## src/rtl/restoring_divider.sv

```systemverilog
// Sequential unsigned restoring divider: one trial subtraction per clock,
// WIDTH iterations per division, with a one-edge fast path for divide-by-zero.
module restoring_divider #(
   parameter int WIDTH = 4,
   parameter int CNT_W = 3
) (
   input  logic             clk,
   input  logic             rst_n,
   input  logic             start,
   input  logic [WIDTH-1:0] a,
   input  logic [WIDTH-1:0] b,
   output logic             busy,
   output logic             done,
   output logic [WIDTH-1:0] q,
   output logic [WIDTH-1:0] r,
   output logic             div_by_zero
);

   typedef enum logic {IDLE, RUN} state_t;

   state_t             state, state_nxt;
   logic [WIDTH-1:0]   rem, quo, divisor;
   logic [CNT_W-1:0]   cnt;
   logic               accept, last_iter;
   logic [WIDTH-1:0]   rem_sh, quo_sh, rem_nxt, quo_nxt;
   logic [WIDTH+1:0]   trial;
   logic               borrow;

   assign busy      = (state == RUN);
   assign last_iter = (cnt == CNT_W'(WIDTH - 1));

   // FSM state register
   always_ff @(posedge clk or negedge rst_n) begin
      if (!rst_n) state <= IDLE;
      else        state <= state_nxt;
   end

   // Next-state logic and start acceptance
   always_comb begin
      state_nxt = state;
      accept    = 1'b0;
      case (state)
         IDLE: begin
            if (start) begin
               accept = 1'b1;
               if (b != '0) state_nxt = RUN;
            end
         end
         RUN: begin
            if (last_iter) state_nxt = IDLE;
         end
         default: state_nxt = IDLE;
      endcase
   end

   // One restoring iteration: shift, trial subtract, keep or restore.
   // After k iterations rem < 2^k, so the shifted remainder never needs an
   // extra bit before the final step; the borrow is read across both top
   // bits of the widened difference, which are equal whenever it is negative.
   always_comb begin
      rem_sh  = {rem[WIDTH-2:0], quo[WIDTH-1]};
      quo_sh  = {quo[WIDTH-2:0], 1'b0};
      trial   = {2'b00, rem_sh} - {2'b00, divisor};
      borrow  = |trial[WIDTH+1:WIDTH];
      rem_nxt = borrow ? rem_sh : trial[WIDTH-1:0];
      quo_nxt = {quo_sh[WIDTH-1:1], ~borrow};
   end

   // Datapath registers and result outputs
   always_ff @(posedge clk or negedge rst_n) begin
      if (!rst_n) begin
         rem         <= '0;
         quo         <= '0;
         divisor     <= '0;
         cnt         <= '0;
         q           <= '0;
         r           <= '0;
         done        <= 1'b0;
         div_by_zero <= 1'b0;
      end else begin
         done <= 1'b0;
         if (accept) begin
            divisor     <= b;
            cnt         <= '0;
            div_by_zero <= (b == '0);
            rem         <= '0;
            quo         <= a;
            if (b == '0) begin
               q    <= '1;
               r    <= a;
               done <= 1'b1;
            end
         end else if (state == RUN) begin
            cnt <= cnt + 1'b1;
            rem <= rem_nxt;
            quo <= quo_nxt;
            if (last_iter) begin
               q    <= quo_nxt;
               r    <= rem_nxt;
               done <= 1'b1;
            end
         end
      end
   end

endmodule
```

## config.mk

```make
export PLATFORM = asap7
export DESIGN_NAME = restoring_divider
export DESIGN_NICKNAME = d
export VERILOG_FILES = /design/src/rtl/restoring_divider.sv
export SDC_FILE = /design/constraint.sdc
export NUM_CORES = 1
export LEC_CHECK = 0
export BUFFER_PORTS_ARGS = -buffer_cell BUFx4_ASAP7_75t_R
export CORE_UTILIZATION = 35
export CORNER = WC
export CTS_CLUSTER_DIAMETER = 10
export DETAILED_ROUTE_END_ITERATION = 6
export PLACE_DENSITY_LB_ADDON = 0.12
export SLEW_MARGIN = 30
export SYNTH_ARGS = -nofsm -noshare
export SYNTH_HDL_FRONTEND = slang
export SYNTH_SLANG_ARGS = --single-unit
```

## constraint.sdc

```tcl
# times in ps, capacitances in fF
create_clock -name clk -period 850 [get_ports clk]
set_input_delay 127.5 -clock clk [delete_from_list [all_inputs] [get_ports clk]]
set_output_delay 127.5 -clock clk [all_outputs]
set_load 1 [all_outputs]
```

==> metrics.txt, run 1 <==
CTS resizes 0; status complete, no violations; crit end category output pin; share of cells above drive strength 1 33.1%; largest net degree at the start of global routing 26; core box area 58.0 um^2; Synth area leader DFFASRHQNx1; Via density 5.86; # H-tree levels 1; ys async rst share 100%; die height 9.75 um; # port buffers 21; Rows 28; cell count after synthesis 138; area grow syn2layout 20.5%; number of global-route vias before repair 1341; unrepaired setup endpoints after global routing false; Synth Cell Area 21.0 um^2; clk buf depth 2; DRT Pass-1 Iters 3; drt initial violations 73; slew margin rel. 68.5%; max cap viols 0; Num CTS Buffers 3; Worst-Margin Slew 101 ps; # DRC 0; post-DP HPWL 302 um; top cells by count, synth DFFASRHQNx1, INVx1, AO21x1, NAND2x1, OA211x2; critical setup path kind flip-flop to output pin; final hold violation count 0; Tmin final 473 ps; Clock Latency Late Sink 75 ps; CP Launch Type flip-flop; most frequent cell after synthesis DFFASRHQNx1; worst-path fanout max 11; Synth area leaders DFFASRHQNx1, AO21x1, INVx1, OA211x2, NAND2x1; worst hold path type input port to asynchronous set/reset pin; DR vias 1390; total gr overflow 0; postcts setup bufs 0; initial core utilization 36.2%; fmax 2110 MHz; Yosys warnings 1; Total Routed Length 393 um; worst path required time 723 ps; R2R depth 7; drt wl/cell 1.66 um; Reg-to-Reg Start divisor[0]; DIE WIDTH 9.75 um; cell area power density 6450 nW/um^2; Root Buffer BUFx2; Worst R2R End r[2]; Yosys reg bits 25; Clock Skew 9.13 ps; TritonCTS clock tree built; hold-fix buffers at CTS 0; syn avg cell area 0.152 um^2; Reg2Reg Setup Slack 396 ps; Tcrit/Tclk final 55.6%; Clock Sink Count 25; Routed Antenna Nets 0; GRT Overall Usage 5.29%; Yosys cell types 38; Final Util 43.7%; register area share after synthesis 45.1%; Max Slew Vio Count 0; I/O pins 22; # setup viols final 0; Fin Setup TNS 0 ps; Leak 0.224 uW; GP Congestion 0.557; Max IR drop VDD 0.990 mV; Worst-path clk slew 67 ps; top-area cell type share of the netlist area 45.1%; Crit path arrival time 345 ps; NumNets Final 194; die area 95.0 um^2; first-pass GRT wire length 648 um; n_diodes 0; Synth Flop Type DFFASRHQNx1
==> worst max-delay path by stage <==
stage / cells after the start / start / endpoint
after global placement: 5 / busy / r[3]
after CTS: 2 / busy / busy
after detailed placement: 5 / busy / r[3]
after floorplan: 7 / divisor[0] / r[2]
final: 3 / busy / busy
after global routing: 3 / busy / busy
==> area by class of cell <==
| type | instances | area, um^2 |
|---|---|---|
| clock buffer | 4 | 0.292 |
| multi-input combinational | 83 | 9.49 |
| inverter | 21 | 0.962 |
| tie | 25 | 1.09 |
| tap | 56 | 1.63 |
| fill | 309 | 32.6 |
| timing repair buffer | 23 | 2.38 |
| sequential | 25 | 9.48 |
==> worst max-delay path, stage by stage (launching register included) <==
cell	delay (ps)
DFFASRHQNx1	141
BUFx6f	51
INVx3	32
BUFx4	48
==> logic make-up (layout without fill, tap and decap cells) <==
logic type / Yosys count / in the layout / synth area share [%]
other: 1 / 25 / 0.208
AO/OA/AOI/OAI: 43 / 43 / 24.6
adder cells (fa/ha/maj): 2 / 2 / 1.60
buffers and inverters: 29 / 48 / 9.51
flip-flops: 25 / 25 / 45.1
AND/OR/NAND/NOR: 35 / 35 / 16.7
XOR/XNOR: 3 / 3 / 2.29
==> sequential cells by signal, summed over array words and instances, names as in the netlist <==
| name | flops |
|---|---|
| quo | 4 |
| div_by_zero | 1 |
| rem | 3 |
| cnt | 3 |
| divisor | 4 |
| q | 4 |
| busy | 1 |
| done | 1 |
| r | 4 |
==> power by group <==
part	internal (uW)	switching, uW
Sequential	47.8	12.0
Clock	3.75	8.04
Combinational	49.7	42.0
Total	101	62.0
==> metrics by stage <==
stage	instance area (um^2)	std cells	setup WS (ps)	hold WS, ps	total power (uW)
after floorplan	22.1	162	425	83.3	138
after global placement	24.8	231	382	90.8	151
after detailed placement	24.8	231	372	89.9	151
after CTS	25.1	235	311	54.0	163
after global routing	25.3	237	362	50.5	171
final	25.3	237	377	53.1	163
==> layout by cell type, fill, tap and decap left out, drive strengths merged <==
cell type,netlist,layout
XNOR2,1,1
TIEHI,1,25
AND3,7,7
BUF,8,27
OAI21,5,5
AOI211,2,2
MAJ,1,1
NAND2,9,9
NOR3,1,1
AO221,2,2
OA33,2,2
OA21,2,2
DFFASRHQN,25,25
XOR2,2,2
OR3,3,3
AND2,6,6
NOR2,5,5
AND5,2,2
AOI21,5,5
FA,1,1
OA211,7,7
AO21,10,10
AOI22,3,3
INV,21,21
AO32,1,1
OR4,1,1
OR2,1,1
OA222,1,1
OA22,3,3
==> per-layer routing <==
layer  up-vias  GRT usage (%)  wire length, um
M6           0              0                0
M4          14           1.52               24
M3          59           9.97              187
M7           -              0                0
M1         535              -                -
M2         782           12.5              169
M5           0           1.89               12
Note: power is estimated with default switching activity, not from simulation.
==> inputs of run 2 (changes only) <==
==> constraint.sdc (replaced) <==
# times in ps, capacitances in fF
create_clock -name clk -period 475 [get_ports clk]
set_input_delay 71.25 -clock clk [delete_from_list [all_inputs] [get_ports clk]]
set_output_delay 71.25 -clock clk [all_outputs]
set_load 1 [all_outputs]
==> run 2 against run 1 <==
Effect of this change: sequential share of layout area decreased by 0.21 points; sequential cell count unchanged; hold slack got worse by 37 ps; critical endpoint unchanged; combinational power increased by 82%; largest cell class unchanged; largest power group unchanged; critical path type unchanged; global-route usage increased by 0.31 points.
==> metrics.txt, run 2 (synthesis results as in run 1) <==
status complete, no violations (unchanged); NumNets Final 197 (was 194); DR vias 1452 (was 1390); Post-Place Cells 234 (was 231); Total Routed Length 407 um (was 393 um); n_diodes 0 (unchanged); GRT Overall Usage 5.61% (was 5.29%); DIE WIDTH 9.75 um (unchanged); Root Buffer BUFx2 (unchanged); Max Slew Vio Count 0 (unchanged); die height 9.75 um (unchanged); Clock Skew 10.1 ps (was 9.13 ps); Worst-Margin Slew 94.4 ps (was 101 ps); fmax 2190 MHz; Final Util 43.9% (was 43.7%); clock share of power 7.4% (was 7.2%); I/O pins 22 (unchanged); post-DP HPWL 301 um (was 302 um); unrepaired setup endpoints after global routing false (unchanged); worst-path fanout max 16 (was 11); drt wl/cell 1.70 um (was 1.66 um); Rows 28 (unchanged); Tcrit/Tclk final 96.0%; Worst-path clk slew 70 ps (was 67 ps); Non-Filler Instances 240 (was 237); post-route setup slack 18.9 ps (was 377 ps); Crit path arrival time 385 ps (was 345 ps); first-pass GRT wire length 687 um (was 648 um); number of global-route vias before repair 1396 (was 1341); Fin Setup TNS 0 ps (unchanged); Tmin final 456 ps; share of cells above drive strength 1 34.2% (was 33.1%); GP Congestion 0.519 (was 0.557); worst hold path type input port to asynchronous set/reset pin (unchanged); internal power 182 uW (was 101 uW); Leak 0.224 uW (about the same); Routed Antenna Nets 0 (unchanged); Via density 6.05 (was 5.86); Clock Sink Count 25 (unchanged); # H-tree levels 1 (unchanged); Max IR drop VDD 2.25 mV (was 0.990 mV); Fillers 310 (was 309); largest net degree at the start of global routing 26 (unchanged); commonest non-fill, non-tap cells in the layout DFFASRHQNx1, TIEHIx1, BUFx4 (unchanged); Reg-to-Reg Start divisor[0] (unchanged); area grow syn2layout 21.2% (was 20.5%); switching share of power 38.0% (was 37.9%); # setup viols final 0 (unchanged); CP Launch Type flip-flop (unchanged); cell area power density 11500 nW/um^2 (was 6450 nW/um^2); Logic pwr share 57.0% (was 56.2%); max cap viols 0 (unchanged); # port buffers 21 (unchanged); final hold violation count 0 (unchanged); drt initial violations 45 (was 73); Post-Place Worst Slack 33.5 ps (was 372 ps); slew margin rel. 70.5% (was 68.5%); worst path required time 404 ps (was 723 ps); P_sw 112 uW (was 62.0 uW); sequential share of power 35.6% (was 36.6%); crit end category output pin (unchanged); core box area 58.0 um^2 (unchanged); DRT Pass-1 Iters 3 (unchanged); TritonCTS clock tree built (unchanged); # DRC 0 (unchanged); clk buf depth 2 (unchanged); Hold WS 16.6 ps (was 53.1 ps); die area 95.0 um^2 (unchanged); total gr overflow 0 (unchanged); Num CTS Buffers 3 (unchanged); Clock Latency Late Sink 76 ps (was 75 ps); initial core utilization 36.2% (unchanged); Setup crit start busy (unchanged); critical setup path kind flip-flop to output pin (unchanged)
[run 2: critical path: stages (launching register included)]
cell,delay [ps]
DFFASRHQNx1,111
BUFx3,58
INVx3,19
BUFx2,59
BUFx4,56
[run 2: path summary, 6_finish.rpt]
check                                  end  cells past startpoint  slack (ps)
worst max-delay path                  busy                      4          19
worst min-delay path                  done                      2          17
worst max register to register        r[2]                      7          28
worst min register to register        q[1]                      1          87
max in group asynchronous       divisor[0]                      2         418
min in group clk                divisor[2]                      2          27
[run 2: routing by layer]
metal	vias up	global-route usage (%)	wire [um]
M7	-	0	0
M6	0	0	0
M5	0	2.24	14
M4	12	1.52	29
M3	70	10.6	196
M2	829	13.0	167
M1	541	-	-
[run 2: power by group through the flow]
stage / clock [uW] / combinational (uW) / sequential, uW
6_report: 21.6 / 167 / 104
5_1_grt: 23.4 / 177 / 106
4_1_cts: 22.0 / 167 / 105
3_5_place_dp: 0 / 166 / 107
3_3_place_gp: 0 / 165 / 106
2_1_floorplan: 0 / 143 / 105
[run 2: metrics by stage]
| stage | total power, uW | cell area, um^2 |
|---|---|---|
| floorplan | 247 | 22.1 |
| global placement | 272 | 25.0 |
| detailed placement | 273 | 25.0 |
| CTS | 294 | 25.4 |
| global route | 307 | 25.5 |
| finish | 293 | 25.5 |
[run 2: cell type report]
class | instances | area, um^2 | area share (%)
sequential | 25 | 9.48 | 37.2
tie | 25 | 1.09 | 4.29
clock buffer | 4 | 0.292 | 1.14
tap | 56 | 1.63 | 6.41
inverter | 21 | 0.962 | 3.78
multi-input combinational | 83 | 9.49 | 37.3
timing repair buffer | 26 | 2.52 | 9.90
[run 2: timing repair]
item	in CTS	in global routing
hold buffers	1	0
setup buffers	0	1
endpoints found under the hold margin	12	0
endpoints found under the setup margin	0	1
resized for setup	0	0
==> inputs of run 3 (changes only) <==
--- a/config.mk
+++ b/config.mk
@@ -5,11 +5,11 @@
 export SDC_FILE = /design/constraint.sdc
 export NUM_CORES = 1
 export LEC_CHECK = 0
-export BUFFER_PORTS_ARGS = -buffer_cell BUFx4_ASAP7_75t_R
 export CORE_UTILIZATION = 35
 export CORNER = WC
 export CTS_CLUSTER_DIAMETER = 10
 export DETAILED_ROUTE_END_ITERATION = 6
+export DONT_BUFFER_PORTS = 1
 export PLACE_DENSITY_LB_ADDON = 0.12
 export SLEW_MARGIN = 30
 export SYNTH_ARGS = -nofsm -noshare
==> run 3 against run 2 <==
Effect of this change: utilization decreased by 3.4 points; sequential cell count unchanged; clock power decreased by 3%; combinational power decreased by 11%; wire length decreased by 3.4%; critical path depth increased by 3; sequential power about the same; largest power group unchanged.
==> metrics.txt, run 3 (synthesis results as in run 1) <==
core box area 58.0 um^2 (unchanged); Tcrit/Tclk final 95.1% (was 96.0%); Fillers 310 (unchanged); Clock Latency Late Sink 74 ps (was 76 ps); slew margin rel. 47.6% (was 70.5%); Rows 28 (unchanged); I/O pins 22 (unchanged); DR vias 1373 (was 1452); Leak 0.187 uW (was 0.224 uW); commonest non-fill, non-tap cells in the layout DFFASRHQNx1, TIEHIx1, INVx1 (was DFFASRHQNx1, TIEHIx1, BUFx4); n_diodes 0 (unchanged); Fin Setup TNS 0 ps (unchanged); total gr overflow 0 (unchanged); number of global-route vias before repair 1174 (was 1396); area grow syn2layout 11.7% (was 21.2%); worst hold path type input port to flip-flop (was input port to asynchronous set/reset pin); multi-input logic area 9.49 um^2 (unchanged); final hold violation count 0 (unchanged); Root Buffer BUFx2 (unchanged); Clock Sink Count 25 (unchanged); Clock Skew 7.88 ps (was 10.1 ps); GRT Overall Usage 5.17% (was 5.61%); # DRC 0 (unchanged); Max IR drop VDD 2.15 mV (was 2.25 mV); crit end category flip-flop (was output pin); share of cells above drive strength 1 26.7% (was 34.2%); NumNets Final 178 (was 197); Total Routed Length 393 um (was 407 um); worst-path fanout max 4 (was 16); Tmin final 452 ps (was 456 ps); DRT Pass-1 Iters 3 (unchanged); # H-tree levels 1 (unchanged); max cap viols 0 (unchanged); TritonCTS clock tree built (unchanged); fmax 2210 MHz (was 2190 MHz); cell area power density 11600 nW/um^2 (was 11500 nW/um^2); Placed Area 22.9 um^2 (was 25.0 um^2); clk buf depth 2 (unchanged); CP Launch Type flip-flop (unchanged); Num CTS Buffers 3 (unchanged); drt wl/cell 1.78 um (was 1.70 um); unrepaired setup endpoints after global routing false (unchanged); Via density 6.21 (was 6.05); Worst-Margin Slew 168 ps (was 94.4 ps); Worst-path clk slew 65 ps (was 70 ps); die height 9.75 um (unchanged); initial core utilization 36.2% (unchanged); worst path required time 525 ps (was 404 ps); die area 95.0 um^2 (unchanged); post-DP HPWL 295 um (was 301 um); critical setup path kind flip-flop to flip-flop (was flip-flop to output pin); DIE WIDTH 9.75 um (unchanged); GP Congestion 0.532 (was 0.519); Design Area, Final 23.5 um^2 (was 25.5 um^2); first-pass GRT wire length 616 um (was 687 um); postcts setup bufs 0 (unchanged); Crit path arrival time 502 ps (was 385 ps); largest net degree at the start of global routing 26 (unchanged); # setup viols final 0 (unchanged); drt initial violations 27 (was 45); Routed Antenna Nets 0 (unchanged); status complete, no violations (unchanged); sequential cell area 9.48 um^2 (unchanged); # port buffers 0 (was 21); Max Slew Vio Count 0 (unchanged)
==> run 3: timing repair <==
item	4_1_cts	5_1_grt
setup endpoints to repair	0	0
endpoints found under the hold margin	29	1
resized for setup	0	0
hold buffers	3	1
==> run 3: final timing paths <==
| check | from | end | slack (ps) | cells past startpoint |
|---|---|---|---|---|
| max in group asynchronous | rst_n | divisor[0] | 418 | 1 |
| min in group asynchronous | rst_n | done | 12 | 1 |
| setup reg to reg | divisor[0] | r[2] | 23 | 7 |
| hold reg to reg | q[3] | q[3] | 87 | 1 |
| setup / recovery | divisor[0] | r[2] | 23 | 7 |
| hold / removal | b[3] | divisor[3] | 7 | 2 |
==> run 3: cell type report <==
type,count,area share [%]
repair buffers,7,2.24
clock buffers,4,1.24
well taps,56,6.96
tie cells,25,4.66
multi-input cells,83,40.4
inverters,21,4.10
flip-flops and latches,25,40.4
==> run 3: routing by layer <==
metal	share of wire, %	wire length, um	up-vias	track usage [%]
M7	0	0	-	0
M6	0	0	0	0
M5	3.3	13	0	1.80
M4	9.4	37	14	1.98
M3	45	178	76	9.19
M2	41	162	780	12.4
M1	-	-	503	-
==> run 3: power breakdown <==
part           switching (uW)  internal, uW
clock network            14.3          6.70
logic                    74.1          73.7
registers                19.0          85.5
==> run 3: through the flow <==
stage | hold slack (ps) | cells | utilization, % | power (uW) | setup WS (ps)
2_1_floorplan | 43.0 | 162 | - | 247 | 49.7
3_3_place_gp | 43.7 | 213 | 39.5 | 253 | 39.9
3_5_place_dp | 43.6 | 213 | 39.5 | 253 | 31.8
4_1_cts | 5.19 | 220 | 40.4 | 275 | 21.7
5_1_grt | 2.04 | 221 | 40.5 | 285 | 8.22
6_report | 7.34 | 221 | 40.5 | 273 | 23.3
==> run 3: worst max-delay path, stage by stage (launching register included) <==
cell and delay, ps:
DFFASRHQNx1 117, INVx1 40, AND2x2 40, FAx1 35, XOR2x2 64, AND5x1 68
OR2x2 34, OA22x2 31
